[config.mk]
export PLATFORM = ihp-sg13g2
export DESIGN_NAME = multicycle_ctrl_flat
export DESIGN_NICKNAME = d
export VERILOG_FILES = /design/src/rtl/multicycle_ctrl_pkg.sv /design/src/rtl/multicycle_ctrl_if.sv /design/src/rtl/multicycle_ctrl_alu_decode.sv /design/src/rtl/multicycle_ctrl.sv /design/src/flat_wrapper.sv
export SDC_FILE = /design/constraint.sdc
export NUM_CORES = 1
export LEC_CHECK = 0
export BUFFER_PORTS_ARGS = -buffer_cell sg13g2_buf_2
export CORE_UTILIZATION = 51
export CTS_BUF_LIST = sg13g2_buf_8
export DETAILED_ROUTE_END_ITERATION = 10
export GPL_TIMING_DRIVEN = 1
export PLACE_DENSITY_LB_ADDON = 0.05
export SLEW_MARGIN = 30
export SYNTH_ARGS = -nofsm -noshare
export SYNTH_HDL_FRONTEND = slang
export SYNTH_SLANG_ARGS = --single-unit
[constraint.sdc]
create_clock -name clock -period 1 [get_ports clock]
set_input_delay 0.2 -clock clock [delete_from_list [all_inputs] [get_ports clock]]
set_output_delay 0.2 -clock clock [all_outputs]
set_load 0.02 [all_outputs]
[src/rtl/multicycle_ctrl_pkg.sv]
// Shared types and encodings for the multicycle MIPS control sequencer.
package ctrl_pkg;

  typedef enum logic [2:0] {FETCH, DECODE, EXEC, MEM, WB} state_e;

  localparam logic [5:0] OP_RTYPE = 6'b000000;
  localparam logic [5:0] OP_LW    = 6'b100011;
  localparam logic [5:0] OP_SW    = 6'b101011;
  localparam logic [5:0] OP_BEQ   = 6'b000100;
  localparam logic [5:0] OP_BNE   = 6'b000101;
  localparam logic [5:0] OP_ADDI  = 6'b001000;

  localparam logic [5:0] FUNC_ADD = 6'b100000;
  localparam logic [5:0] FUNC_SUB = 6'b100010;
  localparam logic [5:0] FUNC_AND = 6'b100100;
  localparam logic [5:0] FUNC_OR  = 6'b100101;
  localparam logic [5:0] FUNC_SLT = 6'b101010;
  localparam logic [5:0] FUNC_NOR = 6'b100111;

  localparam logic [3:0] ALU_AND = 4'b0000;
  localparam logic [3:0] ALU_OR  = 4'b0001;
  localparam logic [3:0] ALU_ADD = 4'b0010;
  localparam logic [3:0] ALU_SUB = 4'b0110;
  localparam logic [3:0] ALU_SLT = 4'b0111;
  localparam logic [3:0] ALU_NOR = 4'b1100;

  localparam logic [1:0] BR_NONE = 2'b00;
  localparam logic [1:0] BR_BNE  = 2'b10;
  localparam logic [1:0] BR_BEQ  = 2'b11;

endpackage

[src/rtl/multicycle_ctrl_if.sv]
// Datapath <-> controller bundle: instruction fields in, control lines out.
interface multicycle_ctrl_if;
  logic [5:0] op;
  logic [5:0] func_code;
  logic       mem_ready;
  logic       pc_en;
  logic       RegWrite;
  logic       RegDist;
  logic       AluSrc;
  logic [3:0] alu_ctrl;
  logic [1:0] Branch;
  logic       MemRead;
  logic       MemWrite;
  logic       MemReg;
  logic       illegal;
  logic       mem_err;
  logic       busy;

  // Datapath side.
  modport master (
    output op, func_code, mem_ready,
    input  pc_en, RegWrite, RegDist, AluSrc, alu_ctrl, Branch, MemRead, MemWrite, MemReg,
    input  illegal, mem_err, busy
  );

  // Controller side.
  modport slave (
    input  op, func_code, mem_ready,
    output pc_en, RegWrite, RegDist, AluSrc, alu_ctrl, Branch, MemRead, MemWrite, MemReg,
    output illegal, mem_err, busy
  );
endinterface

[src/rtl/multicycle_ctrl_alu_decode.sv]
// R-type function field to ALU operation; valid_o low for unsupported functions.
module alu_decode
  import ctrl_pkg::*;
(
  input  logic [5:0] func_i,
  output logic [3:0] alu_ctrl_o,
  output logic       valid_o
);

  always_comb begin
    alu_ctrl_o = ALU_ADD;
    valid_o    = 1'b1;
    case (func_i)
      FUNC_ADD: alu_ctrl_o = ALU_ADD;
      FUNC_SUB: alu_ctrl_o = ALU_SUB;
      FUNC_AND: alu_ctrl_o = ALU_AND;
      FUNC_OR:  alu_ctrl_o = ALU_OR;
      FUNC_SLT: alu_ctrl_o = ALU_SLT;
      FUNC_NOR: alu_ctrl_o = ALU_NOR;
      default:  valid_o    = 1'b0;
    endcase
  end

endmodule

[src/rtl/multicycle_ctrl.sv]
// Multicycle MIPS control sequencer (FETCH/DECODE/EXEC/MEM/WB).
// Optional performance counters enabled by defining CTRL_PERF_EN.
module multicycle_ctrl
  import ctrl_pkg::*;
#(
  parameter int unsigned MEM_TIMEOUT = 15,
  parameter int unsigned CNT_W       = 32
) (
  input  logic               clock,
  input  logic               reset,
  multicycle_ctrl_if.slave   bus
`ifdef CTRL_PERF_EN
  ,
  output logic [CNT_W-1:0]   cycle_cnt,
  output logic [CNT_W-1:0]   instr_cnt
`endif
);

  state_e     state_q, state_d;
  logic [5:0] ir_op_q, ir_func_q;
  logic [7:0] wait_q, wait_d;
  logic       illegal_q, illegal_d;
  logic       mem_err_q, mem_err_d;

  logic       pc_en, reg_write, reg_dist, alu_src, mem_read, mem_write, mem_reg;
  logic [3:0] alu;
  logic [1:0] branch;
  logic [3:0] r_alu;
  logic       r_valid;

  alu_decode u_alu_decode (
    .func_i     (ir_func_q),
    .alu_ctrl_o (r_alu),
    .valid_o    (r_valid)
  );

  logic is_r, is_lw, is_sw, is_addi, is_beq, is_bne, timeout_hit;
  assign is_r        = (ir_op_q == OP_RTYPE);
  assign is_lw       = (ir_op_q == OP_LW);
  assign is_sw       = (ir_op_q == OP_SW);
  assign is_addi     = (ir_op_q == OP_ADDI);
  assign is_beq      = (ir_op_q == OP_BEQ);
  assign is_bne      = (ir_op_q == OP_BNE);
  assign timeout_hit = (wait_q == 8'(MEM_TIMEOUT));

  always_comb begin
    state_d   = state_q;
    wait_d    = '0;
    illegal_d = illegal_q;
    mem_err_d = mem_err_q;
    pc_en     = 1'b0;
    reg_write = 1'b0;
    reg_dist  = 1'b0;
    alu_src   = 1'b0;
    alu       = ALU_ADD;
    branch    = BR_NONE;
    mem_read  = 1'b0;
    mem_write = 1'b0;
    mem_reg   = 1'b0;
    case (state_q)
      FETCH: state_d = DECODE;
      DECODE: begin
        if (is_r || is_lw || is_sw || is_addi || is_beq || is_bne) begin
          state_d = EXEC;
        end else begin
          illegal_d = 1'b1;
          pc_en     = 1'b1;
          state_d   = FETCH;
        end
      end
      EXEC: begin
        if (is_r) begin
          reg_dist = 1'b1;
          alu      = r_alu;
          if (r_valid) begin
            state_d = WB;
          end else begin
            illegal_d = 1'b1;
            pc_en     = 1'b1;
            state_d   = FETCH;
          end
        end else if (is_beq || is_bne) begin
          alu     = ALU_SUB;
          branch  = is_beq ? BR_BEQ : BR_BNE;
          pc_en   = 1'b1;
          state_d = FETCH;
        end else begin
          alu_src = 1'b1;
          state_d = is_addi ? WB : MEM;
        end
      end
      MEM: begin
        alu_src = 1'b1;
        // Abort cycle drops the strobes and ignores a late mem_ready.
        if (timeout_hit) begin
          mem_err_d = 1'b1;
          pc_en     = 1'b1;
          state_d   = FETCH;
        end else begin
          mem_read  = is_lw;
          mem_write = is_sw;
          if (bus.mem_ready) begin
            pc_en   = is_sw;
            state_d = is_sw ? FETCH : WB;
          end else begin
            wait_d = wait_q + 8'd1;
          end
        end
      end
      WB: begin
        reg_write = 1'b1;
        pc_en     = 1'b1;
        reg_dist  = is_r;
        alu_src   = !is_r;
        alu       = is_r ? r_alu : ALU_ADD;
        mem_reg   = is_lw;
        mem_read  = is_lw;
        state_d   = FETCH;
      end
      default: state_d = FETCH;
    endcase
  end

  always_ff @(posedge clock) begin
    if (reset) begin
      state_q   <= FETCH;
      ir_op_q   <= '0;
      ir_func_q <= '0;
      wait_q    <= '0;
      illegal_q <= 1'b0;
      mem_err_q <= 1'b0;
    end else begin
      state_q   <= state_d;
      wait_q    <= wait_d;
      illegal_q <= illegal_d;
      mem_err_q <= mem_err_d;
      if (state_q == FETCH) begin
        ir_op_q   <= bus.op;
        ir_func_q <= bus.func_code;
      end
    end
  end

  // Reset gates every output so an in-flight strobe dies in the same cycle.
  assign bus.pc_en    = pc_en & ~reset;
  assign bus.RegWrite = reg_write & ~reset;
  assign bus.RegDist  = reg_dist & ~reset;
  assign bus.AluSrc   = alu_src & ~reset;
  assign bus.alu_ctrl = reset ? ALU_ADD : alu;
  assign bus.Branch   = reset ? BR_NONE : branch;
  assign bus.MemRead  = mem_read & ~reset;
  assign bus.MemWrite = mem_write & ~reset;
  assign bus.MemReg   = mem_reg & ~reset;
  assign bus.illegal  = illegal_q & ~reset;
  assign bus.mem_err  = mem_err_q & ~reset;
  assign bus.busy     = (state_q != FETCH) & ~reset;

`ifdef CTRL_PERF_EN
  logic [CNT_W-1:0] cycle_q, instr_q;
  logic             instr_inc;

  // Only completions of legal, non-aborted instructions are counted.
  assign instr_inc = pc_en & ((state_q == WB) ||
                              (state_q == MEM && !timeout_hit) ||
                              (state_q == EXEC && (is_beq || is_bne)));

  always_ff @(posedge clock) begin
    if (reset) begin
      cycle_q <= '0;
      instr_q <= '0;
    end else begin
      cycle_q <= cycle_q + 1'b1;
      if (instr_inc) begin
        instr_q <= instr_q + 1'b1;
      end
    end
  end

  assign cycle_cnt = cycle_q;
  assign instr_cnt = instr_q;
`endif

endmodule

[src/flat_wrapper.sv]
// flat-port wrapper written by rule: the top's interface ports become plain ports
module multicycle_ctrl_flat import ctrl_pkg::*;
#(
  parameter int unsigned MEM_TIMEOUT = 15,
  parameter int unsigned CNT_W       = 32
)
  (clock, reset, bus_op, bus_func_code, bus_mem_ready, bus_pc_en, bus_RegWrite, bus_RegDist, bus_AluSrc, bus_alu_ctrl, bus_Branch, bus_MemRead, bus_MemWrite, bus_MemReg, bus_illegal, bus_mem_err, bus_busy);
  multicycle_ctrl_if bus_i ();
  input  logic clock;
  input  logic reset;
  input wire logic [$bits(bus_i.op)-1:0] bus_op;
  input wire logic [$bits(bus_i.func_code)-1:0] bus_func_code;
  input wire logic [$bits(bus_i.mem_ready)-1:0] bus_mem_ready;
  output wire logic [$bits(bus_i.pc_en)-1:0] bus_pc_en;
  output wire logic [$bits(bus_i.RegWrite)-1:0] bus_RegWrite;
  output wire logic [$bits(bus_i.RegDist)-1:0] bus_RegDist;
  output wire logic [$bits(bus_i.AluSrc)-1:0] bus_AluSrc;
  output wire logic [$bits(bus_i.alu_ctrl)-1:0] bus_alu_ctrl;
  output wire logic [$bits(bus_i.Branch)-1:0] bus_Branch;
  output wire logic [$bits(bus_i.MemRead)-1:0] bus_MemRead;
  output wire logic [$bits(bus_i.MemWrite)-1:0] bus_MemWrite;
  output wire logic [$bits(bus_i.MemReg)-1:0] bus_MemReg;
  output wire logic [$bits(bus_i.illegal)-1:0] bus_illegal;
  output wire logic [$bits(bus_i.mem_err)-1:0] bus_mem_err;
  output wire logic [$bits(bus_i.busy)-1:0] bus_busy;
  assign bus_i.op = bus_op;
  assign bus_i.func_code = bus_func_code;
  assign bus_i.mem_ready = bus_mem_ready;
  assign bus_pc_en = bus_i.pc_en;
  assign bus_RegWrite = bus_i.RegWrite;
  assign bus_RegDist = bus_i.RegDist;
  assign bus_AluSrc = bus_i.AluSrc;
  assign bus_alu_ctrl = bus_i.alu_ctrl;
  assign bus_Branch = bus_i.Branch;
  assign bus_MemRead = bus_i.MemRead;
  assign bus_MemWrite = bus_i.MemWrite;
  assign bus_MemReg = bus_i.MemReg;
  assign bus_illegal = bus_i.illegal;
  assign bus_mem_err = bus_i.mem_err;
  assign bus_busy = bus_i.busy;
  multicycle_ctrl #(.MEM_TIMEOUT(MEM_TIMEOUT), .CNT_W(CNT_W)) u_core (.clock(clock), .reset(reset), .bus(bus_i));
endmodule
======== After elaboration in Yosys (flattened, before gate mapping) ========
Cells that the tools add are included.
word-level totals
  register bits after elaboration ......... 25
  output and inout bits ................... 16
operators by class
  add/sub/neg operators ................... 1
  equal/unequal tests ..................... 20
  muxes and demuxes ....................... 43
  bitwise logic cells ..................... 12
  reductions and logical operators ........ 15
operator list
  kind                                                                   count
  6-bit equality test, second input constant                             8
  3-bit 2-to-1 mux                                                       8
  4-bit case mux with 5 select lines                                     1
  1-bit 2-to-1 mux                                                       19
  6-bit by 3-bit equality test with 1-bit output, second input constant  2
  4-bit 2-to-1 mux                                                       3
  3-bit case mux with 4 select lines                                     1
  1-bit AND                                                              10
  2-bit 2-to-1 mux                                                       5
  8-bit by 1-bit adder with 8-bit output, second input constant          1
  8-bit by 4-bit equality test with 1-bit output, second input constant  1
  4-bit case mux with 2 select lines                                     1
  3-bit by 2-bit equality test with 1-bit output, second input constant  2
  6-bit by 4-bit equality test with 1-bit output, second input constant  1
  6-bit zero test                                                        1
  1-bit logical OR                                                       6
  1-bit case mux with 2 select lines                                     3
  6-bit OR reduction                                                     1
  2-bit inequality test, second input constant                           2
  1-bit case mux with 4 select lines                                     1
  4-bit AND reduction                                                    1
  4-bit OR reduction                                                     1
  3-bit by 1-bit equality test with 1-bit output, second input constant  1
  3-bit equality test, second input constant                             1
  9 further kinds                                                        10

======== Longest topological paths before layout ========
  depth after elaboration ................. 9
  gate-level depth with buffers ........... 6

======== Modules after synthesis ========
A second synthesis with hierarchy kept.
unflattened totals
  cell total of the unflattened synthesis .. 177
  area total of the unflattened synthesis .. 2652.6 µm²
modules (own cells, without submodules)
  module           times used  cells an instance  area each (µm²)
  multicycle_ctrl  1           160                2485.7
  alu_decode       1           17                 166.9

======== Least setup slack after synthesis ========
Ideal clock, no wire load.
  path type ............................... reg2out
  from .................................... register u_core.state_q[1]
  to ...................................... output bus_MemRead
  arrival ................................. 0.937 ns
  data required time ...................... 0.800 ns
  setup slack ............................. -0.137 ns
  cell stages (with the launch flop) ...... 6
  cells stage by stage .................... dfrbpq_1 -> nor2b_2 -> and2_2 -> nand2b_2 -> and2_1 -> nor4_1
between the ends
  word-level cells in the longest chain between the ends .. 3
  elaborated cells on any way between the ends .. 4
RTL lines
  element                                                                                line                    RTL
  start, declared                                                                        multicycle_ctrl.sv:19   state_e state_q, state_d;
  start signal, assigned                                                                 multicycle_ctrl.sv:133  state_q <= state_d;
  3-bit equality test or 3-bit by 2-bit equality test with 1-bit output (tied branches)  multicycle_ctrl.sv:60   case (state_q)
  1-bit case mux with 2 select lines *                                                   multicycle_ctrl.sv:60
  1-bit AND *                                                                            multicycle_ctrl.sv:151  assign bus.MemRead = mem_read & ~reset;
  end, declared                                                                          flat_wrapper.sv:20      output wire logic [$bits(bus_i.MemRead)-1:0] bus_MemRead;
Mark *: on every way between the ends. The rest lies on a longest branch, timed or not.

======== Worst setup path in the final report ========
  from .................................... register u_core.ir_op_q[1]
  to ...................................... output bus_alu_ctrl[1]
between the ends
  word-level cells in the longest chain between the ends .. 4
  elaborated cells on any way between the ends .. 5
RTL lines
  element                                     line                                           RTL
  start, declared                             multicycle_ctrl.sv:20                          logic [5:0] ir_op_q, ir_func_q;
  start signal, assigned                      multicycle_ctrl.sv:138                         ir_op_q <= bus.op;
  6-bit zero test *                           multicycle_ctrl.sv:38                          assign is_r = (ir_op_q == OP_RTYPE);
  4-bit 2-to-1 mux, on equally long branches  multicycle_ctrl.sv:115, multicycle_ctrl.sv:72
  4-bit case mux with 2 select lines *        multicycle_ctrl.sv:60
  4-bit 2-to-1 mux *                          multicycle_ctrl.sv:149                         assign bus.alu_ctrl = reset ? ALU_ADD : alu;
  end, declared                               flat_wrapper.sv:18                             output wire logic [$bits(bus_i.alu_ctrl)-1:0] bus_alu_ctrl;
Marks and branches as above.

==> metrics.txt <==
total of warnings raised by yosys 1; placeable core region between 4000 and 5000 um2; number of fill cells in the layout roughly 200; TritonCTS clock tree built; layout cell share with drive strength beyond 1 between 20% and 30%; GR Util Metal3 between 10% and 20%; number of max-fanout violations in the final report 0; count of cells along the worst register-to-register path 7; DRT Metal2 WL 3.47 mm; maximum vdd drop 0.0128 V; minimum setup slack among reg-to-reg paths -110 ps; CTS clk-pin slew, worst paths around 30 ps; cell area after placement approximately 3700 um2; Synth Register Bits 25; clock root buffer master sg13g2_buf_8; die area roughly 12000 um2; routed wl Metal3 2.39 mm; Post-Layout Cell Count 315; initial cell density of the core 55.0%; Num CTS Buffers 5; Metal2 usage approximately 20%; start point of the critical path u_core.ir_op_q[1]; total DRC errors in the routed layout 0; Critical Path Source Type flip-flop; post-route antenna net violation count 0; pin count of the biggest net entering global routing 9; Data required, critical path ~800 ps; number of H-tree branching levels 2; initial antenna violation count 0; Metal4 Usage GRT 0.424%; max-cap check violation count 0; drt wl/cell roughly 20 um; achievable clock frequency between 700 and 800 MHz; source-to-sink clock delay at the later pin of the worst-skew pair 140 ps; mean number of vias per cell about 5.4; Final Setup Violations 23; die boundary height 108 um; critical path fanouts, max 4; dpl hpwl 4.66 mm; drt first pass iters 4; top flip-flop cell by instance count after synthesis sg13g2_dfrbpq_1; worst-case clock buffer depth 2; routed wire length on Metal4 about 430 um; setup repair after global routing missed its margin yes; post-route worst hold slack 232 ps; synthesized area divided by synthesized cell count 15.0 um2; final design utilization between 80% and 90%; most common cell after layout, fill and taps aside sg13g2_buf_1; total power draw between 2 and 3 mW; total clock sinks 25; Slew HR a little over 90%; count of distinct cell types in the synthesized netlist 35; register area ~1200 um2; clk_skew 2.21 ps; setup_tns -3670 ps; Placed Instances ~300; most used cells in the layout excluding fill and tap cells 64 x sg13g2_buf_1, 37 x sg13g2_buf_2, 30 x sg13g2_nand2_1; endpoint of the worst setup timing path bus_alu_ctrl[1]; Worst Max-Slew Pin Slew between 150 and 200 ps; RR Endpoint u_core.illegal_q; ratio of total power to cell area ~740 nW/um2; startpoint-to-endpoint class of the critical path reg2out; P&R area growth vs syn 50.1%; n_taps 0; worst reg2reg path startpoint u_core.ir_op_q[4]; CP endpoint kind output pin; Static Leak 85.2 nW; via count of the first global-routing pass between 1500 and 2000; run status finished with violations; total vias in the final route 1706; most heavily used metal layer in global routing Metal2; max-slew violations 0; final clock period utilization by the worst path 132%; minimum clock period ~1300 ps; multi-input combinational cell area about 1400 um2; antenna diode instance count 0; Tightest Hold Check Type in2reg; Post-Layout Inst Area ~4000 um2; initial drt markers around 160; Remaining Overflow, GRT 0; GPL Wtd Cong approximately 0.48; Critical Path AT ~1100 ps; combined area of all synthesized cells roughly 2700 um2; global router's overall resource usage under 10%; pre-CTS WS -200 ps; final layout net count around 330; sequential-to-total area share from yosys stat 45.5%; global-route wire length before repair approximately 9.5 mm; Port Buffer Count 30; Mapped Cells 179; final hold violation count 0; die width approximately 110 um; FP Rows 18; smallest setup slack after layout -318 ps; critical hold path startpoint bus_op[3]; I/O pins 31; failing checks setup timing; total detailed-routing wirelength between 6 and 7 mm
state kept, by name, indices dropped and copies added, names as in the netlist:
signal	flops
u_core.ir_op_q	6
u_core.state_q	3
u_core.illegal_q	1
u_core.mem_err_q	1
u_core.ir_func_q	6
u_core.wait_q	8
per-layer routing:
| metal | share of wire [%] | up-vias |
|---|---|---|
| Metal4 | 6.8 | 0 |
| Metal2 | 55 | 770 |
| Metal3 | 38 | 61 |
| Metal5 | 0 | - |
| Metal1 | - | 875 |
cell usage after synthesis, types with 2 or more instances:
library cell / number / area share [%]
sg13g2_a21o_1: 3 / 1.4
sg13g2_a21oi_1: 24 / 8.1
sg13g2_and2_1: 5 / 1.7
sg13g2_and2_2: 2 / 0.81
sg13g2_buf_1: 3 / 0.81
sg13g2_buf_2: 3 / 1.0
sg13g2_dfrbpq_1: 25 / 45
sg13g2_inv_1: 5 / 1.0
sg13g2_nand2_1: 30 / 8.1
sg13g2_nand2b_1: 8 / 2.7
sg13g2_nand3_1: 6 / 2.0
sg13g2_nor2_1: 10 / 2.7
sg13g2_nor2_2: 8 / 3.2
sg13g2_nor2b_1: 6 / 2.0
sg13g2_nor3_1: 5 / 1.7
sg13g2_nor4_1: 6 / 2.4
sg13g2_nor4_2: 2 / 1.6
sg13g2_o21ai_1: 6 / 2.0
sg13g2_xnor2_1: 2 / 1.1
sg13g2_xor2_1: 5 / 2.7
cell families after synthesis:
| kind of cell | synth area share [%] |
|---|---|
| and+or+nand+nor | 34.8 |
| AOI/OAI and AO/OA | 11.9 |
| DFF | 45.5 |
| buffers and inverters | 3.71 |
| xor gates and xnor gates | 3.77 |
| other | 0.270 |
final cells by class:
type	instances	area share, %
Clock buffer	5	2.92
Clock inverter	3	0.404
Inverter	5	0.673
Timing Repair Buffer	111	25.2
Tie cell	25	4.49
Sequential cell	25	30.6
Multi-Input combinational cell	141	35.7
critical path, cell delays in order (launching register included):
cell and delay, ps:
sg13g2_dfrbpq_2 200, sg13g2_nor4_2 210, sg13g2_nand2_2 120, sg13g2_buf_1 90
sg13g2_nor3_2 80, sg13g2_buf_2 100, sg13g2_nand3_1 70, sg13g2_buf_2 110
power by group:
group / internal (mW) / switching [mW] / total, mW
sequential: 1.49 / 0.0532 / 1.55
clock: 0.379 / 0.258 / 0.636
combinational: 0.394 / 0.404 / 0.798
worst min-delay path by stage:
stage                        endpoint  slack (ps)  cells past startpoint
finish              u_core.ir_op_q[3]         230                      3
global placement     u_core.mem_err_q         270                      2
global route        u_core.ir_op_q[3]         230                      3
detailed placement   u_core.mem_err_q         280                      2
floorplan            u_core.mem_err_q         260                      2
CTS                 u_core.ir_op_q[3]         220                      3
repair_timing:
item                       CTS  global route
hold buffers                 0             0
setup buffers                7             6
setup endpoints to repair   22            38
pin swaps                    4             7
resized for setup            8            21
No activity file was read; power rests on OpenSTA's default activity.
